### config.mk
export PLATFORM = asap7
export DESIGN_NAME = ice_main_osc_stab
export DESIGN_NICKNAME = d
export VERILOG_FILES = /design/src/rtl/ice_main_osc_stab.sv
export SDC_FILE = /design/constraint.sdc
export NUM_CORES = 1
export LEC_CHECK = 0
export BUFFER_PORTS_ARGS = -buffer_cell BUFx2_ASAP7_75t_R
export CAP_MARGIN = 20
export CORE_MARGIN = 1
export CORE_UTILIZATION = 52
export CORNER = TC
export CTS_CLUSTER_SIZE = 10
export DETAILED_ROUTE_END_ITERATION = 6
export PLACE_DENSITY = 0.72
export SYNTH_ARGS = -nofsm -noshare
export SYNTH_HDL_FRONTEND = slang
export SYNTH_SLANG_ARGS = --single-unit
### constraint.sdc
# times in ps, capacitances in fF
create_clock -name CLK -period 380 [get_ports CLK]
set_clock_uncertainty 5 [all_clocks]
set_input_delay 0 -clock CLK [delete_from_list [all_inputs] [get_ports CLK]]
set_output_delay 0 -clock CLK [all_outputs]
set_load 1 [all_outputs]
### src/rtl/ice_main_osc_stab.sv
// ICE-side main-oscillator stabilization monitor: counts synchronized CPUTMCLK edges,
// reports OSTC/MSTAB, drives the CPUMCLK source select and flags oscillation loss.
module ice_main_osc_stab #(
  parameter int SYNC_STAGES = 2,
  parameter int TMO_W       = 8,
  parameter int TMO_CYC     = 200
) (
  input  logic       CLK,
  input  logic       RESET,
  input  logic       CPUTMCLK,
  input  logic       OSCSEL,
  input  logic       MSTOP,
  input  logic [2:0] OSTS,
  output logic [7:0] OSTC,
  output logic       MSTAB,
  output logic       CPUMCLK_SEL,
  output logic       OSC_FAIL,
  output logic       OSC_LOST
);

  localparam logic [17:0]      CNT_MAX = 18'h3FFFF;
  localparam logic [TMO_W-1:0] TMO_LIM = TMO_W'(TMO_CYC);

  typedef enum logic [1:0] {IDLE, COUNT, STABLE, FAIL} state_t;

  function automatic logic [17:0] thr(input logic [2:0] n);
    case (n)
      3'd0:    thr = 18'h00100;
      3'd1:    thr = 18'h00200;
      3'd2:    thr = 18'h00400;
      3'd3:    thr = 18'h00800;
      3'd4:    thr = 18'h02000;
      3'd5:    thr = 18'h08000;
      3'd6:    thr = 18'h20000;
      default: thr = 18'h3FFFF;
    endcase
  endfunction

  logic [SYNC_STAGES-1:0] sync_q;
  logic                   hist_q;
  logic                   edge_p;
  state_t                 state, state_nx;
  logic [17:0]            cnt_q;
  logic [TMO_W-1:0]       tmo_q;
  logic [2:0]             osts_q;
  logic [7:0]             ostc_q, ostc_nx;
  logic                   fail_q, lost_q;
  logic                   exit_req, tmo_hit, thr_hit, clr;

  always_ff @(posedge CLK or posedge RESET) begin
    if (RESET) begin
      sync_q <= '0;
      hist_q <= 1'b0;
    end else begin
      sync_q <= {sync_q[SYNC_STAGES-2:0], CPUTMCLK};
      hist_q <= sync_q[SYNC_STAGES-1];
    end
  end

  assign edge_p   = sync_q[SYNC_STAGES-1] & ~hist_q;
  assign exit_req = ~OSCSEL | MSTOP;
  // An edge in the same cycle as the limit rescues the oscillator.
  assign tmo_hit  = (tmo_q == TMO_LIM) & ~edge_p;
  assign thr_hit  = cnt_q >= thr(osts_q);
  assign clr      = (state == IDLE) | (state_nx == IDLE);

  always_comb begin
    state_nx = state;
    case (state)
      IDLE:    if (!exit_req) state_nx = COUNT;
      COUNT:   if (exit_req) state_nx = IDLE;
               else if (tmo_hit) state_nx = FAIL;
               else if (thr_hit) state_nx = STABLE;
      STABLE:  if (exit_req) state_nx = IDLE;
               else if (tmo_hit) state_nx = FAIL;
      FAIL:    if (exit_req) state_nx = IDLE;
      default: state_nx = IDLE;
    endcase
  end

  always_comb begin
    ostc_nx = '0;
    for (int n = 0; n < 8; n++) ostc_nx[n] = cnt_q >= thr(3'(n));
  end

  always_ff @(posedge CLK or posedge RESET) begin
    if (RESET) begin
      state  <= IDLE;
      cnt_q  <= '0;
      tmo_q  <= '0;
      osts_q <= '0;
      ostc_q <= '0;
      fail_q <= 1'b0;
      lost_q <= 1'b0;
    end else begin
      state  <= state_nx;
      fail_q <= (state_nx == FAIL) && (state != FAIL);
      lost_q <= (state_nx == FAIL);
      ostc_q <= clr ? 8'h00 : ostc_nx;
      if (state == IDLE && state_nx == COUNT) osts_q <= OSTS;
      if (clr) begin
        cnt_q <= '0;
        tmo_q <= '0;
      end else if (state == COUNT || state == STABLE) begin
        if (edge_p && cnt_q != CNT_MAX) cnt_q <= cnt_q + 18'd1;
        if (edge_p) tmo_q <= '0;
        else if (tmo_q != TMO_LIM) tmo_q <= tmo_q + TMO_W'(1);
      end
    end
  end

  assign OSTC        = ostc_q;
  assign MSTAB       = (state == STABLE);
  assign CPUMCLK_SEL = (state == STABLE);
  assign OSC_FAIL    = fail_q;
  assign OSC_LOST    = lost_q;

endmodule
==> run summary, run 1 <==
Status = completed
CP endpoint kind = flop
Tot GR Track Use = 0.08027
Grt ovf = 0
Via Count = 2,947
Capture point of the worst path = cnt_q[7]$_DFFE_PP0P_
Unrepaired setup endpoints after global routing = no
Avg WL per Cell = 1.577 um
Post-synthesis cell type count = 37
Global placer's final weighted congestion = 0.5512
CP Data Arrival Time = 391 ps
Setup TNS = 0 ps
Antenna cells = 0
Placed wire-length estimate = 519.4 um
Die height = 10.67 um
Max-cap violations = 0
Slew headroom = 0.4056
Max Slew Vio Count = 0
Vias per inst = 6.563
Fin. Hold Viols = 0
Max Freq = 2808 MHz
Wl on M2 = 251 um
# rows = 31
RR Startpoint = cnt_q[4]$_DFFE_PP0P_
I/O Buffers = 19
Area share of the leading cell type in the synthesized netlist = 0.4269
Worst Path Max Fanout = 13
ANT nets after route = 0
Worst-margin pin slew = 190.2 ps
# resized after CTS = 0
Die Wd = 10.67 um
Number of global-route vias before repair = 2,699
Mapped cell area = 39.07 um^2
Max Root-Sink Buffers = 2
Worst EP required = 415 ps
DRC viols = 0
Post-synthesis async set-or-reset flop share = 1.000
Clock transition at the registers of the reported paths = 38 ps
H-tree levels = 2
Tot Pwr = 0.2765 mW
First-pass GRT wire length = 1.191 mm
Io pins = 20
Post-Route WL = 708 um
Root Buffer = BUFx2
Area contributors post-synth = DFFASRHQNx1, AO21x1, INVx1
Cts bufs inserted = 5
Pwr/cell area = 5990 mW/mm^2
Crit path launch type = flop
Initial core utilization = 0.5403
M3 wire length = 377 um
Count leader, synth = INVx1
Die area = 113.8 um^2
Yosys reg bits = 44
Routed wl M4 = 69 um
Uppermost layer routed = M5
Most frequent cells after synthesis = INVx1, DFFASRHQNx1, AO21x1, OR3x1
Critical path class = flop to flop
Fraction of layout instances using a drive strength above 1 = 0.3101
CTS sink cnt = 44
FF-to-FF End = cnt_q[7]$_DFFE_PP0P_
Core Region = 72.32 um^2
Leakage = 34.82 nW
Final setup viols = 0
First drt pass iteration count = 3
Area Overhead vs Synth = 18.14%
Post-Syn Area per Cell = 0.1302 um^2
Crit path from = cnt_q[4]$_DFFE_PP0P_
Max rail drop VDD = 1.601 mV
Cell taking the most area after synthesis = DFFASRHQNx1
Largest net degree at the start of global routing = 45
Post-Synthesis Cells = 300
CTS tree = done
Tmin final = 356.2 ps
Layout Nets = 395
Pre-CTS WS = 28.60 ps
Worst R2R Setup Slack = 24 ps
Top FF cell, synth = DFFASRHQNx1
Seq/Total Area, Yosys = 0.4269
Final period util = 0.9373
Initial detailed-routing violation count = 124
PnR worst setup slack = 23.83 ps
Clock Latency Late Sink = 54 ps
Cells on worst reg2reg path = 6
Ys Warns = 1
HP Class = input pin to flop
logic make-up (layout without fill, tap and decap cells):
kind of cell / Yosys count / in the layout / share of synthesized area
simple gates: 106 / 106 / 0.2496
xor+xnor: 1 / 1 / 0.004104
other cells: 1 / 44 / 0.001119
flops: 44 / 44 / 0.4269
buf+inv: 65 / 109 / 0.08881
compound gates: 83 / 83 / 0.2295
worst min-delay path by stage:
stage,depth (start not counted),from,end,slack (ps)
6_report,3,OSCSEL,OSC_LOST$_DFF_PP0_,3
3_5_place_dp,1,CPUTMCLK,sync_q[0]$_DFF_PP0_,0.5
2_1_floorplan,0,CPUTMCLK,sync_q[0]$_DFF_PP0_,-15
4_1_cts,3,OSCSEL,OSC_LOST$_DFF_PP0_,2
5_1_grt,3,OSCSEL,OSC_LOST$_DFF_PP0_,4
3_3_place_gp,1,CPUTMCLK,sync_q[0]$_DFF_PP0_,0.4
placed cells by master (no fill, tap or decap), types with 2 or more instances in the layout:
cell	count
AO32x1	6
AO21x1	30
AO21x2	3
AND3x1	18
DFFASRHQNx1	44
NAND2x2	2
OR2x2	9
INVx1	48
OR4x1	6
OA211x2	5
BUFx2	45
TIEHIx1	44
NOR2x1	16
NAND2x1	11
OAI21x1	10
OAI22x1	3
AND2x2	12
AND4x1	5
AND5x1	2
OA21x2	18
BUFx3	14
OR3x1	20
state kept, by name (all words and copies together), names as in the netlist:
| register | cells |
|---|---|
| tmo_q | 8 |
| hist_q | 1 |
| osts_q | 3 |
| sync_q | 2 |
| OSTC | 8 |
| state | 2 |
| cnt_q | 18 |
| OSC_FAIL | 1 |
| OSC_LOST | 1 |
power breakdown:
group / leakage (nW) / switching, mW / internal [mW]
combinational: 27.6 / 0.0536 / 0.0527
sequential: 6.51 / 0.00766 / 0.0938
clock: 0.716 / 0.0417 / 0.0271
total: 34.8 / 0.103 / 0.174
critical path, cell delays in order (launching register included):
cell and delay [ps]:
DFFASRHQNx1 78, OR4x1 52, OR3x2 47, OR5x2 73, NAND2x2 38, AO21x1 26, OA21x2 23
metrics by stage:
| stage | instance area, um^2 | util | hold WS (ps) | std cells |
|---|---|---|---|---|
| floorplan | 40.96 | - | -15.38 | 343 |
| global placement | 44.06 | 0.6093 | 0.3700 | 422 |
| detailed placement | 44.06 | 0.6093 | 0.4695 | 422 |
| CTS | 46.16 | 0.6383 | 2.376 | 449 |
| global route | 46.16 | 0.6383 | 4.219 | 449 |
| finish | 46.16 | 0.6383 | 3.264 | 449 |
layer usage:
metal  track usage  vias to the layer above
M1               -                     1151
M2          0.1796                     1614
M3          0.1747                      169
M4         0.01695                       13
M5         0.01725                        0
M6               0                        0
M7               0                        -
what timing repair did:
item / in CTS / in global routing
endpoints found under the hold margin: 52 / 0
setup buffers: 0 / 0
hold buffers: 20 / 0
layout make-up:
type	count	area, um^2
fill	402	26.16
multi-input combinational	190	18.88
tap	62	1.808
tie	44	1.925
sequential	44	16.68
clock buffer	7	0.6415
inverter	49	2.158
timing repair buffer	53	4.068
(Power assumes the default switching activity.)
==> inputs of run 2 (changes only) <==
CORE_UTILIZATION = 40   (was 52)
PLACE_DENSITY = unset   (was 0.72)
==> run 2 against run 1 <==
Effect of this change:
- register-to-register slack lost 2 ps
- die area rose by 24%
- non-clock buffer count is 4 higher
- sequential cell count unchanged
- cell count is 2.9% higher
- total power fell by 3.5%
- worst hold slack improved by 2.2 ps
- worst setup slack got worse by 1.8 ps
- wire length rose by 4.1%
- via count is 0.20% lower
- core utilization is 15 points lower
- critical endpoint unchanged
- largest power group unchanged
==> run summary, run 2 (synthesis gave the netlist of run 1 again) <==
Initial detailed-routing violation count = 104
Die area = 141.2 um^2
Placed wire-length estimate = 538.7 um
FF-to-FF End = cnt_q[7]$_DFFE_PP0P_
Hold Path Origin = OSCSEL
# resized after CTS = 0
First drt pass iteration count = 4
Crit path launch type = flop
Max-cap violations = 0
Core Region = 95.53 um^2
Cells on worst reg2reg path = 6
CP Data Arrival Time = 393 ps
Pre-CTS WS = 30.57 ps
Cts hold-fix bufs = 19
DRC viols = 0
Fraction of layout instances using a drive strength above 1 = 0.3154
Via Count = 2,941
Status = completed
Fin. Hold Viols = 0
Routed wl M4 = 46 um
Clock transition at the registers of the reported paths = 39 ps
Hold Path Sink = OSC_LOST$_DFF_PP0_
RR Startpoint = cnt_q[4]$_DFFE_PP0P_
Wl on M2 = 288 um
Die height = 11.88 um
Slew headroom = 0.3889
Commonest non-fill, non-tap cell in the layout = INVx1
Buffer count from post-CTS setup fixing = 0
Largest net degree at the start of global routing = 45
Root Buffer = BUFx2
Tot GR Track Use = 0.06786
Slowest-stage cell, CP = DFFASRHQNx1
CTS tree = done
Post-Route WL = 737 um
Antenna cells = 0
Grt ovf = 0
Layout Nets = 399
Global placer's final weighted congestion = 0.5281
Critical path class = flop to flop
Worst Path Max Fanout = 13
Number of global-route vias before repair = 2,722
Cts bufs inserted = 5
Initial core utilization = 0.4090
Area Overhead vs Synth = 19.26%
Final setup viols = 0
Final period util = 0.9421
CTS sink cnt = 44
Number of instances in the placed design = 436
Commonest cells after routing, fill and taps aside = INVx1, DFFASRHQNx1, TIEHIx1, BUFx2, AO21x1
Max Freq = 2793 MHz
Unrepaired setup endpoints after global routing = no
Largest register FFs = 18
Leakage = 35.13 nW
Pwr/cell area = 5724 mW/mm^2
Uppermost layer routed = M5
Final Util = 0.4878
Layout Cells excl Fill = 462
# rows = 36
Worst-margin pin slew = 195.5 ps
HP Class = input pin to flop
Max incr delay on CP = 79 ps
Worst EP required = 415 ps
Io pins = 20
ANT nets after route = 0
Clock Latency Late Sink = 55 ps
Die Wd = 11.88 um
First-pass GRT wire length = 1.247 mm
Max Slew Vio Count = 0
CP endpoint kind = flop
Max rail drop VDD = 2.030 mV
CP Cell Sequence = OR4x1, OR3x2, OR5x2, NAND2x2, AO21x1, OA21x2
PnR worst setup slack = 22.01 ps
Fin area = 46.60 um^2
Tmin final = 358.0 ps
Hold path cells = 3
Top reg by flops = cnt_q
M3 wire length = 390 um
Vias per inst = 6.366
Post-DP Area = 44.70 um^2
I/O Buffers = 19
Setup TNS = 0 ps
Worst R2R Setup Slack = 22 ps
Avg WL per Cell = 1.595 um
Max Root-Sink Buffers = 2
H-tree levels = 2
## run 2: cell types whose count changed in the layout (fill, tap and decap cells not counted)
| cell | previous run | this run |
|---|---|---|
| BUFx3 | 14 | 18 |
| BUFx2 | 45 | 44 |
| BUFx10 | 1 | 0 |
| INVx3 | 0 | 1 |
## run 2: power breakdown
part / total (mW) / internal [mW] / switching, mW
clock network: 0.0568 / 0.0147 / 0.0421
logic: 0.110 / 0.0546 / 0.0557
registers: 0.0995 / 0.0938 / 0.00568
total: 0.267 / 0.163 / 0.103
## run 2: cell type report
cell class,instances,area (um^2)
tie,44,1.925
clock buffer,5,0.3645
timing repair buffer,57,4.418
clock inverter,1,0.07290
sequential,44,16.68
tap,72,2.100
multi-input combinational,190,18.88
fill,514,48.93
inverter,49,2.158
## run 2: per-stage QoR
| stage | hold slack (ps) | total power, mW |
|---|---|---|
| global placement | 0.4709 | 0.2071 |
| global route | 3.538 | 0.2791 |
| detailed placement | 0.6928 | 0.2072 |
| finish | 5.471 | 0.2667 |
| CTS | 0.5440 | 0.2688 |
| floorplan | -15.38 | 0.1933 |
## run 2: how the worst max path moves through the flow
stage                                  to                  from  slack [ps]
floorplan            cnt_q[1]$_DFFE_PP0P_  cnt_q[1]$_DFFE_PP0P_          29
global placement    cnt_q[11]$_DFFE_PP0P_  cnt_q[4]$_DFFE_PP0P_          33
detailed placement  cnt_q[11]$_DFFE_PP0P_  cnt_q[4]$_DFFE_PP0P_          31
CTS                  cnt_q[7]$_DFFE_PP0P_  cnt_q[4]$_DFFE_PP0P_          25
global route         cnt_q[7]$_DFFE_PP0P_  cnt_q[4]$_DFFE_PP0P_          17
finish               cnt_q[7]$_DFFE_PP0P_  cnt_q[4]$_DFFE_PP0P_          22
## run 2: critical path, delay by kind of cell (launching register included)
kind	cells	cell delay (ps)
compound gates	2	50
flops	1	79
simple gates	4	208
## run 2: layer usage
layer / global-route usage / vias to the layer above
M1: - / 1158
M5: 0.01348 / 0
M2: 0.1522 / 1655
M4: 0.01706 / 12
M7: 0 / -
M6: 0 / 0
M3: 0.1465 / 116
==> inputs of run 3 (changes only) <==
CTS_CLUSTER_SIZE = unset   (was 10)
PLACE_DENSITY = 0.68   (was unset)
clock period = 399 ps   (was 380 ps; I/O delays follow)
==> run 3 against run 2 <==
Effect of this change:
- largest cell class unchanged
- total power fell by 0.47%
- non-clock buffer count decreased by 10
- the flow now finishes with violations (hold timing)
- sequential cell count did not move
- worst setup slack better by 7.8 ps
- highest routed layer unchanged
- register-to-register slack improved by 8 ps
- worst hold slack got worse by 7.1 ps
==> run summary, run 3 (synthesis gave the netlist of run 1 again) <==
Status = finished with violations
Failing checks = hold timing
Unrepaired setup endpoints after global routing = no
First-pass GRT wire length = 1.241 mm
Final setup viols = 0
Area Overhead vs Synth = 17.58%
Via Count = 2,889
Final period util = 0.9252
Commonest non-fill, non-tap cell in the layout = INVx1
Tmin final = 369.2 ps
CTS tree = done
Crit path launch type = flop
Die Wd = 11.88 um
Placed wire-length estimate = 537.2 um
Worst EP required = 435 ps
Max rail drop VDD = 2.276 mV
Post-Route WL = 745 um
Max-cap violations = 0
Max Root-Sink Buffers = 2
First drt pass iteration count = 3
Critical path class = flop to flop
Leakage = 33.74 nW
H-tree levels = 2
Pre-CTS WS = 35.55 ps
Io pins = 20
# rows = 36
CP Data Arrival Time = 405 ps
PnR worst setup slack = 29.83 ps
Clock transition at the registers of the reported paths = 37 ps
Largest register FFs = 18
Max Freq = 2709 MHz
Cts bufs inserted = 5
Antenna cells = 0
ANT nets after route = 0
Layout Nets = 389
Setup TNS = 0 ps
Initial detailed-routing violation count = 67
DRC viols = 0
HP Class = input pin to asynchronous set/reset pin
Fraction of layout instances using a drive strength above 1 = 0.2992
Die area = 141.2 um^2
I/O Buffers = 19
Hold slack = -1.675 ps
Avg WL per Cell = 1.645 um
Initial core utilization = 0.4090
Root Buffer = BUFx2
Worst Path Max Fanout = 13
Core Region = 95.53 um^2
Fin. Hold Viols = 3
Commonest cells after routing, fill and taps aside = INVx1, DFFASRHQNx1, TIEHIx1, BUFx2, AO21x1
Global placer's final weighted congestion = 0.5520
Clock Latency Late Sink = 57 ps
Die height = 11.88 um
Pwr/cell area = 5778 mW/mm^2
Max Slew Vio Count = 0
Tot Pwr = 0.2655 mW
Grt ovf = 0
Slew headroom = 0.3644
CTS sink cnt = 44
Number of global-route vias before repair = 2,753
Worst-margin pin slew = 203.4 ps
Top reg by flops = cnt_q
CP endpoint kind = flop
Tot GR Track Use = 0.06753
Vias per inst = 6.377
Largest net degree at the start of global routing = 45
## run 3: cell count changes in the layout (fill, tap and decap cells not counted), sizes merged
cell / before / now
INV: 50 / 49
BUF: 62 / 54
## run 3: final timing paths
| path | start | to | slack [ps] | depth (start not counted) |
|---|---|---|---|---|
| worst max-delay path | cnt_q[2]$_DFFE_PP0P_ | cnt_q[7]$_DFFE_PP0P_ | 30 | 6 |
| max in group asynchronous | RESET | OSTC[3]$_DFF_PP0_ | 349 | 3 |
| worst min-delay path | RESET | OSC_LOST$_DFF_PP0_ | -2 | 3 |
| worst max register to register | cnt_q[2]$_DFFE_PP0P_ | cnt_q[7]$_DFFE_PP0P_ | 30 | 6 |
| min in group CLK | OSCSEL | OSC_LOST$_DFF_PP0_ | 6 | 3 |
| worst min register to register | sync_q[0]$_DFF_PP0_ | sync_q[1]$_DFF_PP0_ | 39 | 1 |
## run 3: metrics by stage
stage	std cells	hold WS (ps)	utilization	cell area, um^2
after floorplan	343	-15.38	-	40.96
after global placement	427	0.5763	0.4597	43.92
after detailed placement	427	0.5502	0.4597	43.92
after CTS	453	1.445	0.4809	45.94
after global routing	453	1.463	0.4809	45.94
final	453	-1.675	0.4809	45.94
## run 3: timing repair
action	in CTS	in global routing
endpoints found under the hold margin	56	0
gates resized for setup	0	0
hold buffers	19	0
setup buffers	0	0
## run 3: area by class of cell
cell class / instances / area (um^2)
Timing Repair Buffer: 47 / 3.558
Tie cell: 44 / 1.925
Sequential cell: 44 / 16.68
Multi-Input combinational cell: 190 / 18.88
Clock buffer: 7 / 0.6415
Inverter: 49 / 2.158
Fill cell: 489 / 49.59
Tap cell: 72 / 2.100
## run 3: power breakdown
group,internal [mW],total (mW),switching (mW),leakage (nW)
logic,0.0498,0.101,0.0507,26.5
clock network,0.0258,0.0670,0.0413,0.716
registers,0.0893,0.0978,0.00849,6.51
total,0.165,0.265,0.100,33.7
## run 3: metal layers
layer  track usage  vias up  wire (um)
M7               0        -          0
M6               0        0          0
M5         0.01497        0         18
M4         0.01591       17         50
M3          0.1467      111        392
M2          0.1498     1622        284
M1               -     1139          -
## run 3: critical path: stages (launching register included)
cell         delay (ps)
DFFASRHQNx1          79
OR4x2                63
OR3x2                46
OR5x2                73
NAND2x2              37
AO21x1               27
OA21x2               22
